===== src/rtl/mem_verify.sv =====
// Read-back checker for the identity-initialised S-memory: walks START_ADDR..END_ADDR,
// compares each word with its own address and reports count and first failing address.
module mem_verify #(
  parameter logic [7:0] START_ADDR = 8'h00,
  parameter logic [7:0] END_ADDR   = 8'hFF
) (
  input  logic       clk,
  input  logic       reset,
  input  logic       start_flag,
  output logic [7:0] address,
  output logic       wren,
  input  logic [7:0] q,
  output logic       done_flag,
  output logic       pass,
  output logic [8:0] error_count,
  output logic       err_seen,
  output logic [7:0] first_err_addr
);

  typedef enum logic [2:0] {
    IDLE  = 3'd0,
    ADDR  = 3'd1,
    WAIT  = 3'd2,
    CHECK = 3'd3,
    DONE  = 3'd4
  } state_e;

  state_e     state_q, state_d;
  logic [7:0] counter_q, counter_d;
  logic [8:0] errCount_q, errCount_d;
  logic       errSeen_q, errSeen_d;
  logic [7:0] firstErr_q, firstErr_d;

  always_ff @(posedge clk) begin
    if (reset) begin
      state_q    <= IDLE;
      counter_q  <= START_ADDR;
      errCount_q <= '0;
      errSeen_q  <= 1'b0;
      firstErr_q <= '0;
    end else begin
      state_q    <= state_d;
      counter_q  <= counter_d;
      errCount_q <= errCount_d;
      errSeen_q  <= errSeen_d;
      firstErr_q <= firstErr_d;
    end
  end

  always_comb begin
    state_d    = state_q;
    counter_d  = counter_q;
    errCount_d = errCount_q;
    errSeen_d  = errSeen_q;
    firstErr_d = firstErr_q;
    case (state_q)
      IDLE, DONE: begin
        if (state_q == IDLE) counter_d = START_ADDR;
        if (start_flag) begin
          state_d    = ADDR;
          counter_d  = START_ADDR;
          errCount_d = '0;
          errSeen_d  = 1'b0;
          firstErr_d = '0;
        end
      end
      ADDR: state_d = WAIT;
      WAIT: state_d = CHECK;
      CHECK: begin
        // The RAM read of counter_q has settled by now, so q belongs to this address.
        if (q != counter_q) begin
          errCount_d = errCount_q + 9'd1;
          if (!errSeen_q) begin
            errSeen_d  = 1'b1;
            firstErr_d = counter_q;
          end
        end
        if (counter_q == END_ADDR) begin
          state_d = DONE;
        end else begin
          counter_d = counter_q + 8'd1;
          state_d   = ADDR;
        end
      end
      default: begin
        state_d   = IDLE;
        counter_d = START_ADDR;
      end
    endcase
  end

  assign address        = counter_q;
  assign wren           = 1'b0;
  assign done_flag      = (state_q == DONE);
  assign pass           = (state_q == DONE) && (errCount_q == 9'd0);
  assign error_count    = errCount_q;
  assign err_seen       = errSeen_q;
  assign first_err_addr = firstErr_q;

endmodule


===== config.mk =====
export PLATFORM = ihp-sg13g2
export DESIGN_NAME = mem_verify
export DESIGN_NICKNAME = d
export VERILOG_FILES = /design/src/rtl/mem_verify.sv
export SDC_FILE = /design/constraint.sdc
export NUM_CORES = 1
export LEC_CHECK = 0
export ABC_AREA = 0
export BUFFER_PORTS_ARGS = -buffer_cell sg13g2_buf_2
export CORE_MARGIN = 20
export CORE_UTILIZATION = 28
export CTS_CLUSTER_DIAMETER = 150
export DETAILED_ROUTE_END_ITERATION = 10
export PLACE_DENSITY = 0.55
export REMOVE_ABC_BUFFERS = 1
export SYNTH_ARGS = -nofsm -noshare
export SYNTH_HDL_FRONTEND = slang
export SYNTH_SLANG_ARGS = --single-unit

===== constraint.sdc =====
create_clock -name clk -period 2.37 [get_ports clk]
set_clock_uncertainty 0.2 [all_clocks]
set_input_delay 0.237 -clock clk [delete_from_list [all_inputs] [get_ports clk]]
set_output_delay 0.237 -clock clk [all_outputs]
set_load 0.01 [all_outputs]

==> After elaboration in Yosys (flattened, before gate mapping) <==
Index checks and enable logic that the tools add are counted.
{ "classes": {"n_mux": 17, "bitwise_logic": 1, "eq_ne": 11, "addsub": 2, "n_reduce_logical": 9} }
{ "ops": {"columns": ["op", "n"], "rows": [
  ["8-bit two-way mux", 6],
  ["8-bit case mux with 3 select lines", 1],
  ["9-bit two-way mux", 2],
  ["9-bit case mux with 2 select lines", 1],
  ["8-bit case mux with 2 select lines", 1],
  ["3-bit case mux with 4 select lines", 1],
  ["9-bit by 1-bit adder with 9-bit output (second input constant)", 1],
  ["9-bit logical NOT", 1],
  ["8-bit by 1-bit adder with 8-bit output (second input constant)", 1],
  ["8-bit equality test (second input constant)", 1],
  ["2-bit != test (second input constant)", 4],
  ["8-bit != test", 1],
  ["3-bit by 2-bit equality test with 1-bit output (second input constant)", 2],
  ["3-bit two-way mux", 2],
  ["3-bit AND reduction", 2],
  ["4-bit AND reduction", 1],
  ["2-bit OR reduction", 2],
  ["3-bit by 1-bit equality test with 1-bit output (second input constant)", 1],
  ["3-bit equality test (second input constant)", 1],
  ["3-bit logical NOT", 1],
  ["3-bit != test (second input constant)", 1],
  ["1-bit two-way mux", 2],
  ["1-bit case mux with 2 select lines", 1],
  ["2-bit nonzero test", 1],
  ["other kinds (2)", 2]
]} }
{ "totals": {"input_bits": 11, "elab_cells": 45, "ff_bits": 29, "output_inout_bits": 29} }

==> Logic depth before layout (Yosys ltp) <==
Gate-level depths: netlist of the first run.
{ "depth": {"word_depth": 4, "depth_mapped": 6, "depth_no_buf": 5} }

==> Worst setup path after synthesis of the first run <==
Ideal clock, no wire load.
{ "synth_timing": {"kind": "register to register", "start": "register counter_q[0] (netlist: address[0])", "end": "register counter_q[2] (netlist: address[2])", "period_less_slack_ps": 1271, "slack_ps": 1099, "arrival_time_ps": 944, "required_time_ps": 2043, "setup_time_ps": 127, "path_buffers": 1, "path_stages_with_launch": 7, "cell_sequence": "dfrbpq_1 nand3_1 nor3_2 a221oi_1 buf_4 a21o_1 a21oi_2"} }
{ "synth_between": {"elab_chain_cells": 3} }
{ "synth_rtl": {"columns": ["item", "line_no", "text"], "rows": [
  ["from (decl)", "29", "logic [7:0] counter_q, counter_d;"],
  ["from (signal assigned)", "43", "counter_q <= counter_d;"],
  ["8-bit by 1-bit adder with 8-bit output or 8-bit equality test (tied branches)", "81, 78", null],
  ["8-bit two-way mux or 2-bit != test (tied branches)", null, null],
  ["8-bit case mux with 3 select lines or 3-bit AND reduction (tied branches)", null, null]
]} }
Parallel ways exist; a longest one is shown, timed or not. The select of a mux whose other input is x is not followed.
A chain may end at the register's enable or synchronous reset.

==> Worst setup path in the final report of the first run <==
{ "layout_timing": {"start": "register counter_q[5] (netlist: address[5])", "end": "register errCount_q[4] (netlist: error_count[4])"} }
{ "layout_between": {"elab_chain_cells": 3} }
{ "layout_rtl": {"columns": ["item", "line_no", "text"], "rows": [
  ["8-bit != test", "71", "if (q != counter_q) begin"],
  ["2-bit != test (no source line)", null, null],
  ["3-bit AND reduction (no source line)", null, null],
  ["to (signal assigned)", "44", "errCount_q <= errCount_d;"],
  ["to (decl)", "30", "logic [8:0] errCount_q, errCount_d;"]
]} }
Every way passes these cells.

==> results of run 1 <==
-- flip-flops by register name (all words and copies together), names as in the netlist --
signal          count
address             8
first_err_addr      8
err_seen            1
error_count         9
state_q             3
-- worst min-delay path: stages --
cell	delay [ps]
sg13g2_buf_2	70
sg13g2_inv_1	50
sg13g2_a22oi_1	80
sg13g2_nor2_1	40
-- routing by layer --
layer | up-vias | part of all wire, % | GRT usage, %
Metal1 | 861 | - | -
Metal2 | 679 | 58 | 11.54
Metal3 | 4 | 42 | 6.216
Metal5 | - | 0 | 0
Metal4 | 0 | 0.078 | 0
-- cell families after synthesis --
family | share of synthesized area (%)
other | 0.4566
xor gates and xnor gates | 4.110
DFF | 44.69
muxes | 0.6279
buffers and inverters | 5.480
AOI/OAI and AO/OA | 16.84
and+or+nand+nor | 27.80
-- final cells by class --
cell class / count / area [µm²]
tie cells: 30 / 217.7
flip-flops and latches: 29 / 1421
inverters: 8 / 45.36
clock inverters: 3 / 16.33
clock buffers: 9 / 130.6
repair buffers: 50 / 440.9
multi-input cells: 156 / 1569
fillers: 719 / 6985
-- metrics by stage --
stage / power [mW] / setup WS [ps] / hold slack, ps / utilization (%) / instance area, µm²
after detailed placement: 0.8574 / 774.3 / 127.3 / 33.97 / 3678
after floorplan: 0.8028 / 1069 / 89.72 / - / 3253
final: 1.123 / 789.3 / 77.51 / 35.48 / 3841
after CTS: 1.128 / 788.0 / 67.97 / 35.48 / 3841
after global routing: 1.169 / 669.2 / 91.24 / 35.48 / 3841
after global placement: 0.8576 / 793.8 / 124.1 / 33.97 / 3678
-- where the power goes --
part           switching, mW  internal, mW  total (mW)
combinational          0.104        0.0499       0.154
sequential            0.0149         0.683       0.698
clock                  0.129         0.142       0.272
total                  0.247         0.876        1.12
-- worst paths after layout --
kind / start / to / slack, ps / cells past startpoint
max: address[5] / error_count[4] / 790 / 7
min: start_flag / state_q[2] / 80 / 4
max reg2reg: address[5] / error_count[4] / 790 / 7
min reg2reg: err_seen / err_seen / 130 / 2
-- cell usage in the layout, fill, tap and decap left out, types with 2 or more instances in the layout --
| master | synthesis | layout |
|---|---|---|
| sg13g2_xor2_1 | 8 | 8 |
| sg13g2_a22oi_1 | 2 | 2 |
| sg13g2_a21oi_2 | 2 | 2 |
| sg13g2_tiehi | 1 | 29 |
| sg13g2_and2_1 | 16 | 16 |
| sg13g2_nand3_1 | 22 | 22 |
| sg13g2_a21oi_1 | 26 | 26 |
| sg13g2_buf_1 | 6 | 11 |
| sg13g2_nor3_2 | 2 | 2 |
| sg13g2_buf_2 | 0 | 38 |
| sg13g2_o21ai_1 | 17 | 17 |
| sg13g2_nor4_2 | 2 | 2 |
| sg13g2_dfrbpq_1 | 29 | 29 |
| sg13g2_nand2_1 | 8 | 8 |
| sg13g2_a21o_1 | 4 | 4 |
| sg13g2_buf_4 | 1 | 9 |
| sg13g2_and4_1 | 3 | 3 |
| sg13g2_and3_1 | 2 | 2 |
| sg13g2_nor3_1 | 4 | 4 |
| sg13g2_inv_1 | 7 | 10 |
| sg13g2_nor2_1 | 12 | 12 |
| sg13g2_or2_1 | 3 | 3 |
| sg13g2_nor2b_1 | 6 | 6 |
| sg13g2_a221oi_1 | 2 | 2 |
| sg13g2_nand2b_1 | 4 | 4 |
==> metrics.txt, run 1 <==
# TYPE chip_impl_metric gauge
chip_impl_info{name="synth.cells.most_frequent",value="sg13g2_dfrbpq_1 (29), sg13g2_a21oi_1 (26), sg13g2_nand3_1 (22)"} 1
chip_impl_metric{name="syn_area_per_cell",unit="µm²"} 15.51
chip_impl_metric{name="number_of_max_fanout_violations_in_the_final_report",unit=""} 0
chip_impl_info{name="postSynth.topFlopCell",value="sg13g2_dfrbpq_1"} 1
chip_impl_metric{name="static-leakage-power",unit="nW"} 447.0
chip_impl_metric{name="cts_made_buffers",unit=""} 9
chip_impl_metric{name="warnings_synthesis",unit=""} 1
chip_impl_metric{name="post_cts_resize_count",unit=""} 0
chip_impl_metric{name="antenna_found_initial",unit=""} 0
chip_impl_info{name="worst_path_max_delay_cell",value="sg13g2_dfrbpq_1"} 1
chip_impl_metric{name="route.detailed.vias_per_inst",unit=""} 5.418
chip_impl_metric{name="areaGrowthSynthToFinish",unit="%"} 20.83
chip_impl_metric{name="vdd.ir_drop.worst",unit="mV"} 4.749
chip_impl_metric{name="overall_die_area",unit="mm²"} 0.02148
chip_impl_metric{name="globalplace.congestion",unit=""} 0.4886
chip_impl_metric{name="holdBufCountCts",unit=""} 1
chip_impl_metric{name="final_min_period_over_clock_period",unit="%"} 66.70
chip_impl_metric{name="final_layout_size_suffix_gt1_share",unit="%"} 21.05
chip_impl_metric{name="report.final.hold_viol_count",unit=""} 0
chip_impl_metric{name="num_rows",unit=""} 27
chip_impl_metric{name="cts.htree.levels",unit=""} 3
chip_impl_metric{name="detailroute.via_count",unit=""} 1544
chip_impl_metric{name="initial_utilization",unit="%"} 29.36
chip_impl_metric{name="ys_seq_area_share",unit="%"} 44.69
chip_impl_metric{name="drt-wirelength-per-cell",unit="µm"} 22.61
chip_impl_info{name="tritoncts",value="built"} 1
chip_impl_metric{name="grt_start_max_net_pins",unit=""} 9
chip_impl_metric{name="worst_slew_pin_slew",unit="ps"} 500.4
chip_impl_metric{name="first_pass_iters",unit=""} 4
chip_impl_metric{name="post_synth_inst_count",unit=""} 205
chip_impl_info{name="path_class",value="reg2reg"} 1
chip_impl_metric{name="metal3WireLength",unit="µm"} 2676
chip_impl_metric{name="final_cell_count_no_fill",unit=""} 285
chip_impl_metric{name="tapCellCount",unit=""} 0
chip_impl_metric{name="cp_slowest_stage_delay",unit="ps"} 280
chip_impl_metric{name="timing.slew.headroom",unit="%"} 80.04
chip_impl_metric{name="timing.setup.tns",unit="ps"} 0
chip_impl_metric{name="dpl.hpwl",unit="µm"} 4932
chip_impl_metric{name="synth.ff_latch_count",unit=""} 29
chip_impl_metric{name="max_clock_freq",unit="GHz"} 0.6326
chip_impl_metric{name="cp_max_fo",unit=""} 8
chip_impl_metric{name="chip_width",unit="µm"} 146.6
chip_impl_info{name="synth_area_leader_cell",value="sg13g2_dfrbpq_1"} 1
chip_impl_metric{name="cts_setup_buffers",unit=""} 0
chip_impl_metric{name="finalNetCount",unit=""} 295
chip_impl_metric{name="globalRouteOverflowTotal",unit=""} 0
chip_impl_info{name="cp_cell_sequence",value="xor2_1 -> nor4_2 -> a21o_2 -> buf_1 -> buf_1 -> nand3_1 -> a21oi_1"} 1
chip_impl_metric{name="detail_route.drc_violations",unit=""} 0
chip_impl_metric{name="critical_path_required",unit="ps"} 2260
chip_impl_metric{name="io_pins",unit=""} 40
chip_impl_metric{name="critPathBufInv",unit=""} 2
chip_impl_info{name="most_frequent_cell_after_synthesis",value="sg13g2_dfrbpq_1"} 1
chip_impl_metric{name="critPathArrivalTime",unit="ps"} 1470
chip_impl_metric{name="fin_max_slew_vios",unit=""} 0
chip_impl_metric{name="via_count_of_the_first_global_routing_pass",unit=""} 1559
chip_impl_info{name="worstSetupStartpointType",value="flip-flop"} 1
chip_impl_info{name="hold_path_class",value="in2reg"} 1
chip_impl_metric{name="max-clock-path-buffers",unit=""} 2
chip_impl_metric{name="grt_pass1_wl",unit="µm"} 10140
chip_impl_metric{name="drt_first_iter_violations",unit=""} 55
chip_impl_metric{name="core-area",unit="mm²"} 0.01083
chip_impl_metric{name="dp_cells",unit=""} 272
chip_impl_info{name="rsz_0062_raised_after_global_routing",value="false"} 1
chip_impl_metric{name="wl_metal4",unit="µm"} 5
chip_impl_metric{name="maxCapViolCount",unit=""} 0
chip_impl_metric{name="clkLatencyLatePin",unit="ps"} 220
chip_impl_info{name="cpMostUsedCell",value="sg13g2_buf_1"} 1
chip_impl_metric{name="synth_top_cell_area_share",unit="%"} 44.69
chip_impl_info{name="status",value="finished, final reports clean"} 1
chip_impl_metric{name="io_buf_count",unit=""} 38
chip_impl_metric{name="netlist-cell-type-count",unit=""} 38
chip_impl_info{name="cts_root_buffer",value="sg13g2_buf_4"} 1
chip_impl_info{name="cpLargestDelayFamily",value="buffers and inverters"} 1
chip_impl_info{name="ys_top_cells_by_area",value="sg13g2_dfrbpq_1 (45%), sg13g2_a21oi_1 (7.4%), sg13g2_nand3_1 (6.3%), sg13g2_o21ai_1 (4.9%), sg13g2_and2_1 (4.6%)"} 1
chip_impl_metric{name="timing.final.crit_period",unit="ps"} 1581
chip_impl_metric{name="pwr_per_cell_area",unit="mW/mm²"} 292.5
chip_impl_metric{name="setup_violations",unit=""} 0
chip_impl_metric{name="post_synth_instance_area",unit="mm²"} 0.003179
chip_impl_metric{name="clkSlewWorstSetupHoldPaths",unit="ps"} 40
chip_impl_metric{name="dieHeight",unit="µm"} 146.6
chip_impl_metric{name="inserted_diodes",unit=""} 0
chip_impl_info{name="end_kind",value="flip-flop"} 1
chip_impl_metric{name="metal2Wirelength",unit="µm"} 3762
chip_impl_metric{name="route.final.wire_length",unit="µm"} 6444
chip_impl_metric{name="grtUsageTotal",unit="%"} 4.274
chip_impl_metric{name="antenna_left",unit=""} 0
chip_impl_metric{name="clkSinkCount",unit=""} 29
Power figures use the tool's default switching activity.
==> run 2, diff against run 1 <==
Clock period 2.37 ns to 1.6 ns, I/O delays scaled along.
==> metrics.txt, run 2 (synthesized netlist as in run 1, its figures left out) <==
# TYPE chip_impl_metric gauge
chip_impl_info{name="status",value="finished, final reports clean"} 1
chip_impl_metric{name="antenna_found_initial",unit=""} 0
chip_impl_metric{name="placed_area",unit="mm²"} 0.003716
chip_impl_metric{name="drt_first_iter_violations",unit=""} 84
chip_impl_metric{name="areaGrowthSynthToFinish",unit="%"} 22.55
chip_impl_metric{name="route.final.wire_length",unit="µm"} 6802
chip_impl_metric{name="report.final.hold_viol_count",unit=""} 0
chip_impl_metric{name="io_buf_count",unit=""} 38
chip_impl_metric{name="sequential_cell_area",unit="mm²"} 0.001421
chip_impl_info{name="hold_path_class",value="reg2reg"} 1
chip_impl_metric{name="via_count_of_the_first_global_routing_pass",unit=""} 1659
chip_impl_metric{name="finalNetCount",unit=""} 300
chip_impl_metric{name="vdd.ir_drop.worst",unit="mV"} 3.381
chip_impl_metric{name="grtUsageTotal",unit="%"} 4.614
chip_impl_info{name="highest_count_cells_in_the_layout_ignoring_fill_and_taps",value="sg13g2_buf_2 (39), sg13g2_dfrbpq_1 (29), sg13g2_tiehi (29)"} 1
chip_impl_info{name="rsz_0062_raised_after_global_routing",value="false"} 1
chip_impl_info{name="timing.rr.end",value="address[1]"} 1
chip_impl_metric{name="critPathArrivalTime",unit="ps"} 1360
chip_impl_metric{name="first_pass_iters",unit=""} 6
chip_impl_metric{name="number_of_max_fanout_violations_in_the_final_report",unit=""} 0
chip_impl_info{name="whs_endpoint",value="err_seen"} 1
chip_impl_info{name="cts_root_buffer",value="sg13g2_buf_4"} 1
chip_impl_metric{name="grt_start_max_net_pins",unit=""} 9
chip_impl_metric{name="num_rows",unit=""} 27
chip_impl_metric{name="largest_register_ffs",unit=""} 9
chip_impl_metric{name="antenna_left",unit=""} 0
chip_impl_metric{name="critical_path_required",unit="ps"} 1490
chip_impl_info{name="worstSetupStartpointType",value="flip-flop"} 1
chip_impl_metric{name="cts_setup_buffers",unit=""} 0
chip_impl_metric{name="dieHeight",unit="µm"} 146.6
chip_impl_metric{name="final_cell_count_no_fill",unit=""} 290
chip_impl_metric{name="detailroute.via_count",unit=""} 1581
chip_impl_metric{name="final_layout_size_suffix_gt1_share",unit="%"} 21.38
chip_impl_info{name="tritoncts",value="built"} 1
chip_impl_metric{name="timing.setup.tns",unit="ps"} 0
chip_impl_metric{name="static-leakage-power",unit="nW"} 439.4
chip_impl_metric{name="chip_width",unit="µm"} 146.6
chip_impl_metric{name="pwr_per_cell_area",unit="mW/mm²"} 428.0
chip_impl_info{name="r2r_start",value="address[1]"} 1
chip_impl_metric{name="p_total",unit="mW"} 1.667
chip_impl_metric{name="max_clock_freq",unit="GHz"} 0.6817
chip_impl_metric{name="inserted_diodes",unit=""} 0
chip_impl_metric{name="globalplace.congestion",unit=""} 0.4787
chip_impl_info{name="end_kind",value="flip-flop"} 1
chip_impl_metric{name="overall_die_area",unit="mm²"} 0.02148
chip_impl_metric{name="dp_cells",unit=""} 276
chip_impl_metric{name="max-clock-path-buffers",unit=""} 2
chip_impl_metric{name="timing.final.crit_period",unit="ps"} 1467
chip_impl_metric{name="io_pins",unit=""} 40
chip_impl_metric{name="grt_pass1_wl",unit="µm"} 10780
chip_impl_metric{name="cp_max_fo",unit=""} 8
chip_impl_metric{name="final_design_area_no_fill",unit="mm²"} 0.003896
chip_impl_metric{name="core-area",unit="mm²"} 0.01083
chip_impl_metric{name="cts_made_buffers",unit=""} 9
chip_impl_metric{name="clkSlewWorstSetupHoldPaths",unit="ps"} 40
chip_impl_metric{name="internal_reg_to_reg_setup_slack",unit="ps"} 130
chip_impl_metric{name="drt-wirelength-per-cell",unit="µm"} 23.46
chip_impl_metric{name="timing.slew.headroom",unit="%"} 89.09
chip_impl_metric{name="final_min_period_over_clock_period",unit="%"} 91.69
chip_impl_metric{name="route.detailed.vias_per_inst",unit=""} 5.452
chip_impl_metric{name="initial_utilization",unit="%"} 29.36
chip_impl_metric{name="maxCapViolCount",unit=""} 0
chip_impl_metric{name="clkSinkCount",unit=""} 29
chip_impl_metric{name="fin_max_slew_vios",unit=""} 0
chip_impl_info{name="most_common_library_cell_in_the_layout_ignoring_fill_and_taps",value="sg13g2_buf_2"} 1
chip_impl_info{name="path_class",value="reg2reg"} 1
chip_impl_metric{name="worstRegToRegCells",unit=""} 6
chip_impl_metric{name="worst_slew_pin_slew",unit="ps"} 273.5
chip_impl_metric{name="multi_input_comb_area",unit="mm²"} 0.001569
chip_impl_metric{name="clkLatencyLatePin",unit="ps"} 230
chip_impl_metric{name="cts.htree.levels",unit=""} 3
chip_impl_metric{name="setup_violations",unit=""} 0
chip_impl_metric{name="detail_route.drc_violations",unit=""} 0
chip_impl_metric{name="tapCellCount",unit=""} 0
chip_impl_metric{name="fillers",unit=""} 741
chip_impl_metric{name="min_delay_path_depth",unit=""} 2
chip_impl_metric{name="globalRouteOverflowTotal",unit=""} 0
chip_impl_metric{name="dpl.hpwl",unit="µm"} 5147
chip_impl_info{name="hold_path.startpoint",value="err_seen"} 1
run 2: cell count changes in the layout (fill, tap and decap cells not counted):
cell	change
sg13g2_dlygate4sd3_1	+1
sg13g2_buf_1	+2
sg13g2_buf_4	+1
sg13g2_buf_2	+1
run 2: worst max-delay path by stage:
| stage | from | to | slack [ps] | depth (start not counted) |
|---|---|---|---|---|
| after CTS | address[1] | address[1] | 140 | 6 |
| after global routing | state_q[2] | first_err_addr[1] | 40 | 6 |
| after detailed placement | address[1] | address[1] | 160 | 6 |
| final | address[1] | address[1] | 130 | 6 |
| after floorplan | address[0] | address[2] | 300 | 5 |
| after global placement | state_q[2] | first_err_addr[4] | 150 | 6 |
run 2: power by group:
group          internal [mW]  switching, mW  total [mW]
Sequential              1.01         0.0212        1.03
Combinational         0.0817          0.161       0.243
Clock                  0.211          0.180       0.391
run 2: repair_timing:
item | CTS | global route
hold buffers | 2 | 0
resized for setup | 0 | 0
endpoints found under the hold margin | 3 | 0
run 2: metal layers:
metal	routed length, µm	share of wire (%)	vias to the layer above	track usage, %
Metal4	95	1.4	0	0
Metal5	0	0	-	0
Metal2	3849	57	673	11.93
Metal1	-	-	879	-
Metal3	2856	42	29	7.114
run 2: final cells by class:
cell class,instances,share of cell area [%]
Sequential cell,29,36.47
Timing Repair Buffer,55,12.72
Clock buffer,9,3.354
Clock inverter,3,0.4192
Tie cell,30,5.589
Multi-Input combinational cell,156,40.29
Inverter,8,1.164
run 2: worst max-delay path, cell delays in order (launching register included):
cell,delay [ps]
sg13g2_dfrbpq_1,280
sg13g2_nand3_1,210
sg13g2_nor3_2,180
sg13g2_a221oi_1,100
sg13g2_buf_1,160
sg13g2_nand2b_1,110
sg13g2_a21oi_1,90
run 2: stage by stage:
stage / hold WS (ps) / util [%] / worst slack, ps
floorplan: 12.72 / - / 298.6
global placement: 133.9 / 34.32 / 146.4
detailed placement: 137.3 / 34.32 / 163.0
CTS: 150.2 / 35.98 / 144.5
global route: 171.9 / 35.98 / 44.17
finish: 139.1 / 35.98 / 133.0
==> run 3, diff against run 2 <==
Settings changed: CORE_UTILIZATION 28 to 55, PLACE_DENSITY 0.55 to 0.9.
==> metrics.txt, run 3 (synthesized netlist as in run 1, its figures left out) <==
# TYPE chip_impl_metric gauge
chip_impl_info{name="status",value="finished, final reports clean"} 1
chip_impl_metric{name="timing.final.crit_period",unit="ps"} 1509
chip_impl_metric{name="pwr_per_cell_area",unit="mW/mm²"} 429.4
chip_impl_metric{name="chip_width",unit="µm"} 116.0
chip_impl_metric{name="report.final.hold_viol_count",unit=""} 0
chip_impl_metric{name="power.share.combinational",unit="%"} 14.1
chip_impl_metric{name="grt_pass1_wl",unit="µm"} 9892
chip_impl_metric{name="antenna_found_initial",unit=""} 0
chip_impl_metric{name="cts.htree.levels",unit=""} 3
chip_impl_metric{name="final_min_period_over_clock_period",unit="%"} 94.32
chip_impl_metric{name="power.share.switching",unit="%"} 21.43
chip_impl_metric{name="maxCapViolCount",unit=""} 0
chip_impl_metric{name="overall_die_area",unit="mm²"} 0.01346
chip_impl_info{name="highest_count_cells_in_the_layout_ignoring_fill_and_taps",value="sg13g2_buf_2 (39), sg13g2_dfrbpq_1 (29), sg13g2_tiehi (29)"} 1
chip_impl_metric{name="dieHeight",unit="µm"} 116.0
chip_impl_metric{name="tapCellCount",unit=""} 0
chip_impl_metric{name="critPathArrivalTime",unit="ps"} 1400
chip_impl_metric{name="part_of_the_power_in_registers",unit="%"} 62.5
chip_impl_metric{name="detail_route.drc_violations",unit=""} 0
chip_impl_metric{name="antenna_left",unit=""} 0
chip_impl_info{name="worst_path_max_delay_cell",value="sg13g2_dfrbpq_1"} 1
chip_impl_info{name="dr.max_layer_used",value="Metal5"} 1
chip_impl_metric{name="grtUsageTotal",unit="%"} 6.556
chip_impl_metric{name="final_core_util",unit="%"} 70.85
chip_impl_metric{name="final_design_area_no_fill",unit="mm²"} 0.003859
chip_impl_metric{name="globalRouteOverflowTotal",unit=""} 0
chip_impl_metric{name="holdBufCountCts",unit=""} 1
chip_impl_metric{name="clkSlewWorstSetupHoldPaths",unit="ps"} 40
chip_impl_metric{name="worstRegToRegCells",unit=""} 6
chip_impl_metric{name="cp_max_fo",unit=""} 8
chip_impl_metric{name="max_clock_freq",unit="GHz"} 0.6626
chip_impl_metric{name="dpl.hpwl",unit="µm"} 4730
chip_impl_metric{name="fin_max_slew_vios",unit=""} 0
chip_impl_metric{name="via_count_of_the_first_global_routing_pass",unit=""} 1601
chip_impl_metric{name="number_of_max_fanout_violations_in_the_final_report",unit=""} 0
chip_impl_metric{name="detailroute.via_count",unit=""} 1615
chip_impl_metric{name="internal_power",unit="mW"} 1.302
chip_impl_metric{name="setup_violations",unit=""} 0
chip_impl_metric{name="timing.slew.headroom",unit="%"} 81.34
chip_impl_metric{name="final_layout_size_suffix_gt1_share",unit="%"} 21.75
chip_impl_metric{name="power.share.clock",unit="%"} 23.4
chip_impl_info{name="worstSetupStartpointType",value="flip-flop"} 1
chip_impl_info{name="cp_cell_sequence",value="xor2_1 -> nor4_2 -> a21o_2 -> buf_1 -> nand3_1 -> a21oi_1"} 1
chip_impl_metric{name="globalplace.congestion",unit=""} 0.5021
chip_impl_info{name="rsz_0062_raised_after_global_routing",value="false"} 1
chip_impl_metric{name="wl_metal4",unit="µm"} 138
chip_impl_metric{name="worst_slew_pin_slew",unit="ps"} 467.8
chip_impl_metric{name="cts_setup_buffers",unit=""} 0
chip_impl_metric{name="io_buf_count",unit=""} 38
chip_impl_info{name="end_kind",value="flip-flop"} 1
chip_impl_metric{name="timing.setup.tns",unit="ps"} 0
chip_impl_metric{name="min_delay_path_depth",unit=""} 4
chip_impl_metric{name="critical_path_required",unit="ps"} 1490
chip_impl_metric{name="p_switching",unit="µW"} 355.1
chip_impl_info{name="path_class",value="reg2reg"} 1
chip_impl_metric{name="max-clock-path-buffers",unit=""} 2
chip_impl_info{name="tritoncts",value="built"} 1
chip_impl_metric{name="route.final.wire_length",unit="µm"} 6153
chip_impl_metric{name="io_pins",unit=""} 40
chip_impl_metric{name="cts_made_buffers",unit=""} 9
chip_impl_metric{name="drt-wirelength-per-cell",unit="µm"} 21.59
chip_impl_info{name="hold_path_class",value="in2reg"} 1
chip_impl_metric{name="largest_register_ffs",unit=""} 9
chip_impl_metric{name="num_rows",unit=""} 19
chip_impl_metric{name="drt_first_iter_violations",unit=""} 90
chip_impl_info{name="most_common_library_cell_in_the_layout_ignoring_fill_and_taps",value="sg13g2_buf_2"} 1
chip_impl_metric{name="initial_utilization",unit="%"} 58.36
chip_impl_info{name="cts_root_buffer",value="sg13g2_buf_4"} 1
chip_impl_metric{name="cp_slowest_stage_delay",unit="ps"} 270
chip_impl_metric{name="clkLatencyLatePin",unit="ps"} 220
chip_impl_metric{name="placed_area",unit="mm²"} 0.003696
chip_impl_metric{name="dpl_worst_slack",unit="ps"} 112.3
chip_impl_metric{name="route.detailed.vias_per_inst",unit=""} 5.667
chip_impl_metric{name="metal3WireLength",unit="µm"} 2384
chip_impl_metric{name="post_cts_resize_count",unit=""} 0
chip_impl_metric{name="p_total",unit="mW"} 1.657
chip_impl_metric{name="post-route-worst-setup-slack",unit="ps"} 90.88
chip_impl_metric{name="clkSinkCount",unit=""} 29
chip_impl_metric{name="static-leakage-power",unit="nW"} 115.4
chip_impl_metric{name="first_pass_iters",unit=""} 4
chip_impl_metric{name="grt_start_max_net_pins",unit=""} 9
chip_impl_metric{name="vdd.ir_drop.worst",unit="mV"} 3.450
chip_impl_metric{name="metal2Wirelength",unit="µm"} 3628
chip_impl_metric{name="inserted_diodes",unit=""} 0
chip_impl_metric{name="finalNetCount",unit=""} 295
chip_impl_metric{name="core-area",unit="mm²"} 0.005447
chip_impl_metric{name="areaGrowthSynthToFinish",unit="%"} 21.40
-- run 3: cell count changes in the layout (fill, tap and decap cells not counted), sizes merged --
cell,before,now
buf,62,58
dlygate4sd3,2,1
-- run 3: worst paths after layout --
| kind | start | endpoint | slack [ps] |
|---|---|---|---|
| worst max-delay path | address[6] | error_count[0] | 90 |
| worst min-delay path | start_flag | state_q[2] | 20 |
| worst max register to register | address[6] | error_count[0] | 90 |
| worst min register to register | state_q[2] | state_q[1] | 150 |
-- run 3: worst max-delay path, delay by kind of cell (launching register included) --
family | cells | cell delay, ps
xor gates and xnor gates | 1 | 120
DFF | 1 | 270
AOI/OAI and AO/OA | 2 | 300
buffers and inverters | 1 | 170
and+or+nand+nor | 2 | 320
-- run 3: per-layer routing --
metal	global-route usage (%)	vias to the layer above
Metal1	-	866
Metal2	18.70	711
Metal3	8.828	36
Metal4	0	2
Metal5	0	-
-- run 3: metrics by stage --
step                hold slack, ps  instances
floorplan                    12.72        223
global placement             114.2        272
detailed placement           123.5        272
finish                       24.53        285
CTS                          21.72        285
global route                 41.62        285
-- run 3: final cells by class --
class,count,area [µm²]
fillers,275,1588
multi-input cells,156,1569
flip-flops and latches,29,1421
repair buffers,50,459.0
tie cells,30,217.7
clock buffers,9,130.6
inverters,8,45.36
clock inverters,3,16.33
-- run 3: power by group through the flow --
| stage | registers, mW | logic (mW) | clock network, mW |
|---|---|---|---|
| floorplan | 1.05 | 0.143 | 0 |
| global placement | 1.04 | 0.221 | 0 |
| detailed placement | 1.05 | 0.227 | 0 |
| CTS | 1.03 | 0.230 | 0.395 |
| global route | 1.04 | 0.258 | 0.426 |
| finish | 1.03 | 0.234 | 0.388 |
